File: src/rtl/booth_mult_seq.sv
// booth_mult_seq: sequential radix-2 Booth multiplier with built-in controller.
// Signed WIDTH x WIDTH -> signed 2*WIDTH product, one Booth step per clock,
// start/done handshake.
//
// Optional build macro: BOOTH_ACC_EN
//   Adds the acc_en input. It is captured with start. When the captured value
//   is 1, the final step adds the new result to the held product, wrapping
//   modulo 2^(2*WIDTH), instead of overwriting it.
//
// state | meaning
// ------+------------------------------------------------------------------
// IDLE  | waiting for start; operands are captured on the accepting edge
// CALC  | one Booth step per clock; cnt counts down, and cnt==1 is the last step
// DONE  | done pulse, product valid; start here restarts with no idle gap

module booth_mult_seq #(
    parameter int WIDTH = 8
) (
    input  logic                 clk,
    input  logic                 rst_n,
    input  logic                 start,
    input  logic [WIDTH-1:0]     multiplicand,
    input  logic [WIDTH-1:0]     multiplier,
`ifdef BOOTH_ACC_EN
    input  logic                 acc_en,
`endif
    output logic                 busy,
    output logic                 done,
    output logic [2*WIDTH-1:0]   product
);

    localparam int CNT_W = $clog2(WIDTH + 1);

    localparam logic [1:0] IDLE = 2'd0;
    localparam logic [1:0] CALC = 2'd1;
    localparam logic [1:0] DONE = 2'd2;

    logic [1:0]         state;
    // A and M carry one guard bit so that A - M cannot overflow when M is
    // the most negative operand.
    logic [WIDTH:0]     a_reg;
    logic [WIDTH-1:0]   q_reg;
    logic [WIDTH:0]     m_reg;
    logic               q_m1;
    logic [CNT_W-1:0]   cnt;
`ifdef BOOTH_ACC_EN
    logic               acc_q;
`endif

    logic [WIDTH:0]       a_step;
    logic [2*WIDTH+1:0]   shift_vec;
    logic [WIDTH:0]       a_sh;
    logic [WIDTH-1:0]     q_sh;
    logic                 qm1_sh;
    logic [2*WIDTH-1:0]   booth_res;
    logic [2*WIDTH-1:0]   product_nxt;
    logic                 last_step;
    logic                 accept;

    // Add or subtract M, chosen by the Booth pair {Q[0], q_m1}
    always_comb begin
        a_step = a_reg;
        case ({q_reg[0], q_m1})
            2'b10:   a_step = a_reg - m_reg;
            2'b01:   a_step = a_reg + m_reg;
            default: a_step = a_reg;
        endcase
    end

    // Arithmetic right shift of {A', Q, q_m1}: the sign of A' is replicated
    assign shift_vec = {a_step[WIDTH], a_step, q_reg};
    assign a_sh      = shift_vec[2*WIDTH+1:WIDTH+1];
    assign q_sh      = shift_vec[WIDTH:1];
    assign qm1_sh    = shift_vec[0];
    assign booth_res = {a_sh[WIDTH-1:0], q_sh};

`ifdef BOOTH_ACC_EN
    assign product_nxt = acc_q ? (product + booth_res) : booth_res;
`else
    assign product_nxt = booth_res;
`endif

    assign last_step = (cnt == CNT_W'(1));

    // DONE also accepts start, so a held start restarts back-to-back
    assign accept = start && ((state == IDLE) || (state == DONE));

    assign busy = (state == CALC) || (state == DONE);
    assign done = (state == DONE);

    // Controller and datapath registers, with synchronous active-low reset
    always_ff @(posedge clk) begin
        if (!rst_n) begin
            state   <= IDLE;
            a_reg   <= '0;
            q_reg   <= '0;
            m_reg   <= '0;
            q_m1    <= 1'b0;
            cnt     <= '0;
            product <= '0;
`ifdef BOOTH_ACC_EN
            acc_q   <= 1'b0;
`endif
        end else if (accept) begin
            m_reg <= {multiplicand[WIDTH-1], multiplicand};
            q_reg <= multiplier;
            a_reg <= '0;
            q_m1  <= 1'b0;
            cnt   <= CNT_W'(WIDTH);
`ifdef BOOTH_ACC_EN
            acc_q <= acc_en;
`endif
            state <= CALC;
        end else begin
            case (state)
                CALC: begin
                    a_reg <= a_sh;
                    q_reg <= q_sh;
                    q_m1  <= qm1_sh;
                    cnt   <= cnt - CNT_W'(1);
                    if (last_step) begin
                        product <= product_nxt;
                        state   <= DONE;
                    end
                end
                DONE:    state <= IDLE;
                default: state <= IDLE;
            endcase
        end
    end

endmodule
File: config.mk
export PLATFORM = ihp-sg13g2
export DESIGN_NAME = booth_mult_seq
export DESIGN_NICKNAME = d
export VERILOG_FILES = /design/src/rtl/booth_mult_seq.sv
export SDC_FILE = /design/constraint.sdc
export NUM_CORES = 1
export LEC_CHECK = 0
export BUFFER_PORTS_ARGS = -buffer_cell sg13g2_buf_4
export CAP_MARGIN = 20
export CORE_ASPECT_RATIO = 1.1
export CORE_MARGIN = 24
export CORE_UTILIZATION = 55
export DETAILED_ROUTE_END_ITERATION = 7
export PLACE_DENSITY = 0.84
export SYNTH_ARGS = -nofsm -noshare
export SYNTH_HDL_FRONTEND = slang
export SYNTH_SLANG_ARGS = --single-unit
File: constraint.sdc
create_clock -name clk -period 2.41 [get_ports clk]
set_input_delay 0.723 -clock clk [delete_from_list [all_inputs] [get_ports clk]]
set_output_delay 0.723 -clock clk [all_outputs]
set_load 0.01 [all_outputs]
==> results of run 1 <==
[layout make-up]
cell class	count	area (um2)
fillers	485	2930
multi-input cells	287	2830
flip-flops and latches	47	2300
repair buffers	60	697
tie cells	47	341
clock buffers	9	131
inverters	11	59.9
clock inverters	1	5.44
[critical path, delay by kind of cell (launching register included)]
kind / cells / cell delay (ns)
buf+inv: 1 / 0.18
compound gates: 3 / 0.62
flops: 1 / 0.23
simple gates: 6 / 0.90
[synth_stat cells, types with 4 or more instances]
cell / count / area [um2]
dfrbpq_1: 47 / 2300
and2_1: 14 / 127
nor3_1: 23 / 209
and3_1: 4 / 50.8
nand4_1: 6 / 65.3
nor2b_1: 5 / 45.4
nand2_1: 39 / 283
nor4_1: 6 / 65.3
mux2_1: 9 / 163
nand3_1: 9 / 81.6
nand2b_1: 11 / 99.8
o21ai_1: 33 / 299
a21oi_1: 33 / 299
nor2_1: 44 / 319
nor4_2: 4 / 87.1
xnor2_1: 12 / 174
buf_1: 18 / 131
xor2_1: 5 / 72.6
a221oi_1: 5 / 72.6
or3_1: 5 / 63.5
inv_1: 11 / 59.9
[worst min-delay path by stage]
stage                      end  startpoint
floorplan           product[0]    q_reg[1]
global placement    product[0]  product[0]
detailed placement  product[6]  product[6]
finish              product[6]  product[6]
global route        product[8]  product[8]
CTS                 product[6]  product[6]
[per-layer routing]
metal | vias up | share of wire (%)
Metal1 | 1454 | -
Metal2 | 1207 | 57
Metal3 | 79 | 39
Metal4 | 0 | 4.1
Metal5 | - | 0
[metrics by stage]
stage	cells	hold WS (ns)	area [um2]
floorplan	415	0.283	5750
global placement	452	0.293	6230
detailed placement	452	0.300	6230
CTS	462	0.312	6360
global route	462	0.334	6360
finish	462	0.306	6360
[power by group through the flow]
stage | sequential (mW) | clock [mW] | combinational [mW]
6_report | 1.13 | 0.314 | 0.278
4_1_cts | 1.12 | 0.319 | 0.274
3_5_place_dp | 1.14 | 0 | 0.273
5_1_grt | 1.13 | 0.348 | 0.310
3_3_place_gp | 1.14 | 0 | 0.262
2_1_floorplan | 1.13 | 0 | 0.209
[cells by family (layout without fill, tap and decap cells)]
logic type / Yosys count / count (layout) / synth area share (%)
and+or+nand+nor: 183 / 183 / 30.6
DFF: 47 / 47 / 42.5
buffers and inverters: 34 / 81 / 5.19
muxes: 9 / 9 / 3.02
AOI/OAI and AO/OA: 78 / 78 / 14.0
xor gates and xnor gates: 17 / 17 / 4.56
other: 1 / 47 / 0.134
==> impl_results.md, run 1 <==
- Pre-CTS worst setup slack: approximately 0.42 ns
- Pin slew with the least headroom to its limit: 0.478 ns
- CP max stage delay: roughly 0.28 ns
- Crit share post-route: between 80% and 90%
- Clock Path Buffers: 2
- Synth Warn #: 1
- Worst r2r src: q_m1
- CTS root buffer: buf_4
- FF+latch count, synth: 47
- Int Power: 1.35 mW
- Drt pass-1 iters: 4
- Skew final: between 0.01 and 0.015 ns
- Drt wl/cell: approximately 23 um
- Leak Pwr: roughly 210 nW
- CTS Buf Count: 9
- Global-route layer with the greatest usage: Metal2
- Die Area: between 20000 and 25000 um2
- Min Tclk post-route: about 2.1 ns
- Starting DRC count in detailed routing: 249
- Synthesized area per cell: about 15 um2
- Metal3 usage: ~9.8%
- Layout area overhead: 17.5%
- Commonest cells after routing, fill and taps aside: dfrbpq_1, tiehi, buf_4, nor2_1, nand2_1
- Die width: between 100 and 150 um
- Ports: 37
- Critical Path Fanout Max: 8
- Cell area after synthesis: ~5400 um2
- Initial Utilization: around 58%
- Hold buffer count at CTS: 0
- Vias in the first global route: 2727
- Number of flip-flops in the largest register: 16
- Clock network fraction of total power: 18.3%
- Sequential fraction of the synthesis area: between 40% and 50%
- GPL Wtd Cong: ~0.47
- # H-tree levels: 3
- Utilization after layout: between 60% and 70%
- Final Hold Fails: 0
- NetSw: 0.366 mW
- Main synth FF type: dfrbpq_1
- Antenna diodes: 0
- Clock-pin slew on the worst setup and hold paths: around 0.05 ns
- Maximum vdd drop: around 0.0031 V
- Net count, final: between 400 and 500
- Tot GR Track Use: 7.09%
- Post-route setup slack: between 0.3 and 0.4 ns
- Core Region: approximately 9300 um2
- Slew Limit Headroom: 80.9%
- Via Count: 2740
- WL final: ~11000 um
- # Taps: 0
- Max-fanout violation count: 0
- CP endpoint: product[14]
- Cells after Synth: between 300 and 400
- RSZ-0062 raised after global routing: false
- CP max stage cell: or3_1
- Setup bufs post-CTS: 0
- Worst hold stages: 2
- Max Cap Viol: 0
- CTS tree: built
- Final setup fails: 0
- Metal2 GRT Util: between 10% and 20%
- CP startpoint: q_m1
- Vias per cell: about 5.9
- WL Metal2: 6010 um
- Synth unique cells: 34
- Clk Latency, worst-skew pair: ~0.24 ns
- GRT overflow: 0
- WP data required: roughly 2.5 ns
- Initial antenna violation count: 0
- Metal4 routed WL: about 430 um
- DP Wirelength: roughly 8400 um
- Drt drc: 0
- Sw Share: 21.3%
- Logic pwr share: between 10% and 20%
- # clock sinks: 47
- Reg2reg end: product[14]
- Sequential share of power: around 66%
- Final Max Slew Viols: 0
- First-pass GRT wire length: between 15000 and 20000 um
- DIE HEIGHT: about 150 um
- Share of cells above drive strength 1: a little under an eighth
- CP Launch Type: register
- PwrDens: 270 nW/um2
- CP most frequent cell: or3_1
- Final TNS setup: 0 ns
- Worst R2R Path Depth: 10
- GR Metal4 Demand/Resource: less than 1%
- Post_cts resized: 0
- Port bufs: 36
- Hold Path Class: reg2reg
- WL Metal3: around 4200 um
- Crit path capture type: register
- Max Freq: just under 500 MHz
- Status: finished, final reports clean
- Largest register by flop count: product
- Core Rows: 26
- Critical path type: reg2reg
- Largest net degree at the start of global routing: 9
- R2r setup slk: between 0.3 and 0.4 ns
- Worst EP arrival: about 2.2 ns
- Final total power: 1.72 mW
- Antenna-violating nets left: 0
- CP Cell Sequence: nor2b_2, buf_1, or3_1, nand2_2, a221oi_1, a22oi_1, or3_1, a21oi_1, nor3_1, nor4_2
Note: power is estimated with default switching activity, not from simulation.
==> inputs of run 2 (changes only) <==
--- a/config.mk
+++ b/config.mk
@@ -11,7 +11,7 @@
 export CORE_MARGIN = 24
 export CORE_UTILIZATION = 55
 export DETAILED_ROUTE_END_ITERATION = 7
-export PLACE_DENSITY = 0.84
+export PLACE_DENSITY = 0.77
 export SYNTH_ARGS = -nofsm -noshare
 export SYNTH_HDL_FRONTEND = slang
 export SYNTH_SLANG_ARGS = --single-unit
==> run 2 against run 1 <==
  * Largest cell class unchanged
  * Highest routed layer unchanged
  * Global-route usage decreased by 0.48 points
  * Critical path depth unchanged
  * Combinational power decreased by 3%
  * Critical path type unchanged
  * Clock-buffer cell count unchanged
  * Sequential power about the same
  * Die area unchanged
  * Worst setup slack got worse by 0.0062 ns
==> impl_results.md, run 2 (synthesis results as in run 1) <==
- Status: finished, final reports clean
- Metal3 usage: approximately a tenth
- Commonest cells after routing, fill and taps aside: dfrbpq_1, tiehi, buf_4, nor2_1, nand2_1
- Worst r2r src: q_m1
- Critical path type: reg2reg
- Ports: 37
- Core Rows: 26
- PwrDens: roughly 270 nW/um2
- Port bufs: 36
- Global-route layer with the greatest usage: Metal2
- Clock Path Buffers: 2
- Skew final: slightly below 0.008 ns
- Max-fanout violation count: 0
- Drt wl/cell: 21.5 um
- Fin area: between 6000 and 7000 um2
- WP data required: approximately 2.5 ns
- WHS: 0.304 ns
- Setup bufs post-CTS: 0
- Clock-pin slew on the worst setup and hold paths: approximately 0.050 ns
- Worst hold stages: 2
- CTS root buffer: buf_4
- Final TNS setup: 0 ns
- Crit share post-route: 86.1%
- Die width: ~140 um
- Leak Pwr: about 210 nW
- Core Region: just over 9000 um2
- Hold Path Class: reg2reg
- Final setup fails: 0
- Max Freq: around 480 MHz
- Via Count: between 2000 and 3000
- Slew Limit Headroom: between 80% and 90%
- Number of flip-flops in the largest register: 16
- Pin slew with the least headroom to its limit: between 0.4 and 0.5 ns
- RSZ-0062 raised after global routing: false
- Maximum vdd drop: between 0.0015 and 0.002 V
- Min Tclk post-route: between 2 and 2.5 ns
- Vias per cell: ~5.8
- # Taps: 0
- Vias in the first global route: about 2700
- Drt drc: 0
- WL Metal3: 4030 um
- DIE HEIGHT: about 150 um
- Antenna-violating nets left: 0
- Initial Utilization: between 50 and 60%
- Min-Delay Endpoint: product[5]
- GR Metal4 Demand/Resource: less than 1%
- Worst EP arrival: roughly 2.2 ns
- Reg2reg end: product[15]
- R2r setup slk: ~0.33 ns
- Tot GR Track Use: between 6 and 7%
- GPL Wtd Cong: 0.481
- Worst R2R Path Depth: 10
- Max Cap Viol: 0
- Largest register by flop count: product
- Placed Area: about 6200 um2
- Share of cells above drive strength 1: a little under an eighth
- GRT overflow: 0
- Antenna diodes: 0
- Layout area overhead: 17.3%
- Final Hold Fails: 0
- Initial antenna violation count: 0
- # H-tree levels: 3
- Post_cts resized: 0
- Hold Crit Start: product[5]
- Critical Path Fanout Max: 8
- Net count, final: 481
- First-pass GRT wire length: 16600 um
- Metal4 routed WL: ~320 um
- # clock sinks: 47
- Die Area: 21700 um2
- Largest net degree at the start of global routing: 9
- CP Launch Type: register
- Final Max Slew Viols: 0
- WL final: approximately 10000 um
- CTS tree: built
- Starting DRC count in detailed routing: roughly 160
- Hold buffer count at CTS: 0
- Metal2 GRT Util: approximately 18%
- WL Metal2: approximately 5500 um
- Clk Latency, worst-skew pair: about 0.23 ns
- Drt pass-1 iters: 4
- DP Wirelength: slightly below 8000 um
- CTS Buf Count: 9
- Crit path capture type: register
==> run 2: changes by cell type in the layout (fill, tap and decap cells not counted), sizes merged <==
cell,before,now
buf,69,68
==> run 2: worst max-delay path, stage by stage (launching register included) <==
cell      delay, ns
dfrbpq_1       0.22
nor2b_2        0.12
buf_1          0.15
nor4_1         0.28
a221oi_1       0.10
a221oi_1       0.23
a22oi_1        0.22
or3_1          0.27
a21o_1         0.16
and4_1         0.11
nor3_2         0.08
==> run 2: layer usage <==
layer   part of all wire (%)  up-vias
Metal4                   3.2        0
Metal3                    41       73
Metal1                     -     1451
Metal5                     0        -
Metal2                    56     1145
==> run 2: worst max-delay path by stage <==
stage               startpoint     endpoint  slack [ns]  cells after the start
finish                    q_m1  product[15]        0.33                     10
detailed placement    q_reg[0]  product[15]        0.41                     10
floorplan             q_reg[0]  product[15]        0.72                     11
global route              q_m1  product[15]        0.18                     10
global placement          q_m1  product[15]        0.53                     10
CTS                       q_m1  product[15]        0.38                     10
==> run 2: power breakdown <==
| part | switching, mW | internal, mW | total, mW |
|---|---|---|---|
| logic | 0.159 | 0.112 | 0.271 |
| clock network | 0.169 | 0.139 | 0.308 |
| registers | 0.0252 | 1.10 | 1.13 |
| total | 0.354 | 1.35 | 1.70 |
==> run 2: cell type report <==
class | count | area (um2)
Inverter | 11 | 59.9
Fill cell | 482 | 2940
Sequential cell | 47 | 2300
Tie cell | 47 | 341
Multi-Input combinational cell | 287 | 2830
Clock buffer | 9 | 131
Timing Repair Buffer | 59 | 689
Clock inverter | 1 | 5.44
==> run 2: stage by stage <==
step,power (mW),setup slack (ns),utilization (%),cells
2_1_floorplan,1.34,0.717,-,415
3_3_place_gp,1.40,0.526,66.9,451
3_5_place_dp,1.41,0.408,66.9,451
4_1_cts,1.71,0.381,68.4,461
5_1_grt,1.78,0.181,68.4,461
6_report,1.70,0.334,68.4,461
==> inputs of run 3 (changes only) <==
--- a/config.mk
+++ b/config.mk
@@ -8,10 +8,8 @@
 export BUFFER_PORTS_ARGS = -buffer_cell sg13g2_buf_4
 export CAP_MARGIN = 20
 export CORE_ASPECT_RATIO = 1.1
-export CORE_MARGIN = 24
-export CORE_UTILIZATION = 55
+export CORE_UTILIZATION = 39
 export DETAILED_ROUTE_END_ITERATION = 7
-export PLACE_DENSITY = 0.77
 export SYNTH_ARGS = -nofsm -noshare
 export SYNTH_HDL_FRONTEND = slang
 export SYNTH_SLANG_ARGS = --single-unit
==> run 3 against run 2 <==
  * Combinational power is essentially flat
  * Clock skew rose by 0.0013 ns
  * Final cell count rose by 0.22%
  * Maximum frequency is 1.5% lower
  * Flip-flop and latch count did not move
  * Global-route usage fell by 0.42 points
  * Worst setup slack got worse by 0.032 ns
  * Routed wire length increased by 2.6%
  * Utilization shrank 21 points
  * Sequential power is essentially flat
  * Hold slack improved by 0.0015 ns
  * Non-clock buffer count increased by 1
  * Largest cell class unchanged
  * Highest routed layer unchanged
==> impl_results.md, run 3 (synthesis results as in run 1) <==
- WP data required: 2.51 ns
- Maximum vdd drop: 0.0128 V
- Clock-pin slew on the worst setup and hold paths: roughly 0.050 ns
- DIE HEIGHT: around 160 um
- GRT overflow: 0
- # clock sinks: 47
- Initial antenna violation count: 0
- Post_cts resized: 0
- Die width: between 100 and 150 um
- Net count, final: approximately 480
- Setup bufs post-CTS: 0
- Hold buffer count at CTS: 0
- Commonest cells after routing, fill and taps aside: dfrbpq_1, tiehi, buf_4, nor2_1, nand2_1
- Number of flip-flops in the largest register: 16
- RSZ-0062 raised after global routing: false
- Crit share post-route: 87.5%
- Skew final: between 0.009 and 0.01 ns
- Die Area: between 20000 and 25000 um2
- Drt wl/cell: between 20 and 25 um
- Clk Latency, worst-skew pair: 0.24 ns
- Hold Path Class: reg2reg
- Storage element area: about 2300 um2
- First-pass GRT wire length: between 15000 and 20000 um
- Drt drc: 0
- Final TNS setup: 0 ns
- # H-tree levels: 3
- DP Wirelength: ~7800 um
- CTS Buf Count: 9
- PwrDens: 270 nW/um2
- Worst EP arrival: around 2.2 ns
- Largest net degree at the start of global routing: 9
- Final Hold Fails: 0
- Share of cells above drive strength 1: a little under an eighth
- Tot GR Track Use: under 10%
- Final Max Slew Viols: 0
- Port bufs: 36
- Leak Pwr: ~470 nW
- CTS tree: built
- CP Launch Type: register
- Fin area: 6360 um2
- Min Tclk post-route: roughly 2.1 ns
- Final setup fails: 0
- Clock Path Buffers: 2
- Core Rows: 32
- Placed Area: between 6000 and 7000 um2
- Antenna-violating nets left: 0
- Ports: 37
- Multi-input logic area: between 2000 and 3000 um2
- Largest register by flop count: product
- Max Cap Viol: 0
- Layout fillers: roughly 800
- Critical Path Fanout Max: 8
- Layout area overhead: 17.5%
- GPL Wtd Cong: about 0.48
- Crit path capture type: register
- Max Freq: ~470 MHz
- WL final: about 10000 um
- Antenna diodes: 0
- Max-fanout violation count: 0
- Final total power: between 1.5 and 2 mW
- Vias in the first global route: 2696
- Slew Limit Headroom: approximately 81%
- Status: finished, final reports clean
- Critical path type: reg2reg
- Core Region: 13500 um2
- Vias per cell: between 5 and 6
- CTS root buffer: buf_4
- Starting DRC count in detailed routing: slightly below 300
- Via Count: 2688
- # Taps: 0
- Initial Utilization: about two fifths
- Pin slew with the least headroom to its limit: ~0.47 ns
- Drt pass-1 iters: 4
run 3: cell types whose count changed in the layout (fill, tap and decap cells not counted), sizes merged:
cell and delta:
buf +1
run 3: routing by layer:
layer	up-vias	track usage, %	routed length (um)
Metal1	1453	-	-
Metal2	1196	16.2	5690
Metal3	39	9.21	4270
Metal4	0	0.0963	192
Metal5	-	0	0
run 3: area by class of cell:
cell class | count | area share, %
Timing Repair Buffer | 60 | 11.0
Tie cell | 47 | 5.36
Clock inverter | 1 | 0.0856
Clock buffer | 9 | 2.05
Multi-Input combinational cell | 287 | 44.4
Sequential cell | 47 | 36.2
Inverter | 11 | 0.941
run 3: final timing paths:
check | start | endpoint | slack, ns | depth (start not counted)
setup reg to reg | q_m1 | a_reg[6] | 0.30 | 11
hold reg to reg | product[3] | product[3] | 0.31 | 2
setup / recovery | q_m1 | a_reg[6] | 0.30 | 11
hold / removal | product[3] | product[3] | 0.31 | 2
run 3: power by group:
group / internal, mW / switching (mW)
Sequential: 1.10 / 0.0248
Clock: 0.139 / 0.181
Combinational: 0.112 / 0.160
Total: 1.35 / 0.366
run 3: through the flow:
stage                     utilization, %  worst slack [ns]  cells  hold WS, ns
after floorplan                        -             0.717    415        0.283
after global placement              46.0             0.463    452        0.294
after detailed placement            46.0             0.333    452        0.296
after CTS                           47.0             0.322    462        0.312
after global routing                47.0             0.128    462        0.327
final                               47.0             0.302    462        0.306
run 3: critical path, cell delays in order, from the launching register on:
cell and delay [ns]:
dfrbpq_1 0.23, nor2b_2 0.15, buf_1 0.17, buf_1 0.19
nor4_1 0.08, nor4_2 0.23, nand2_2 0.09, a22oi_1 0.20
or3_1 0.24, a21o_1 0.17, a21oi_1 0.09, nor4_2 0.12
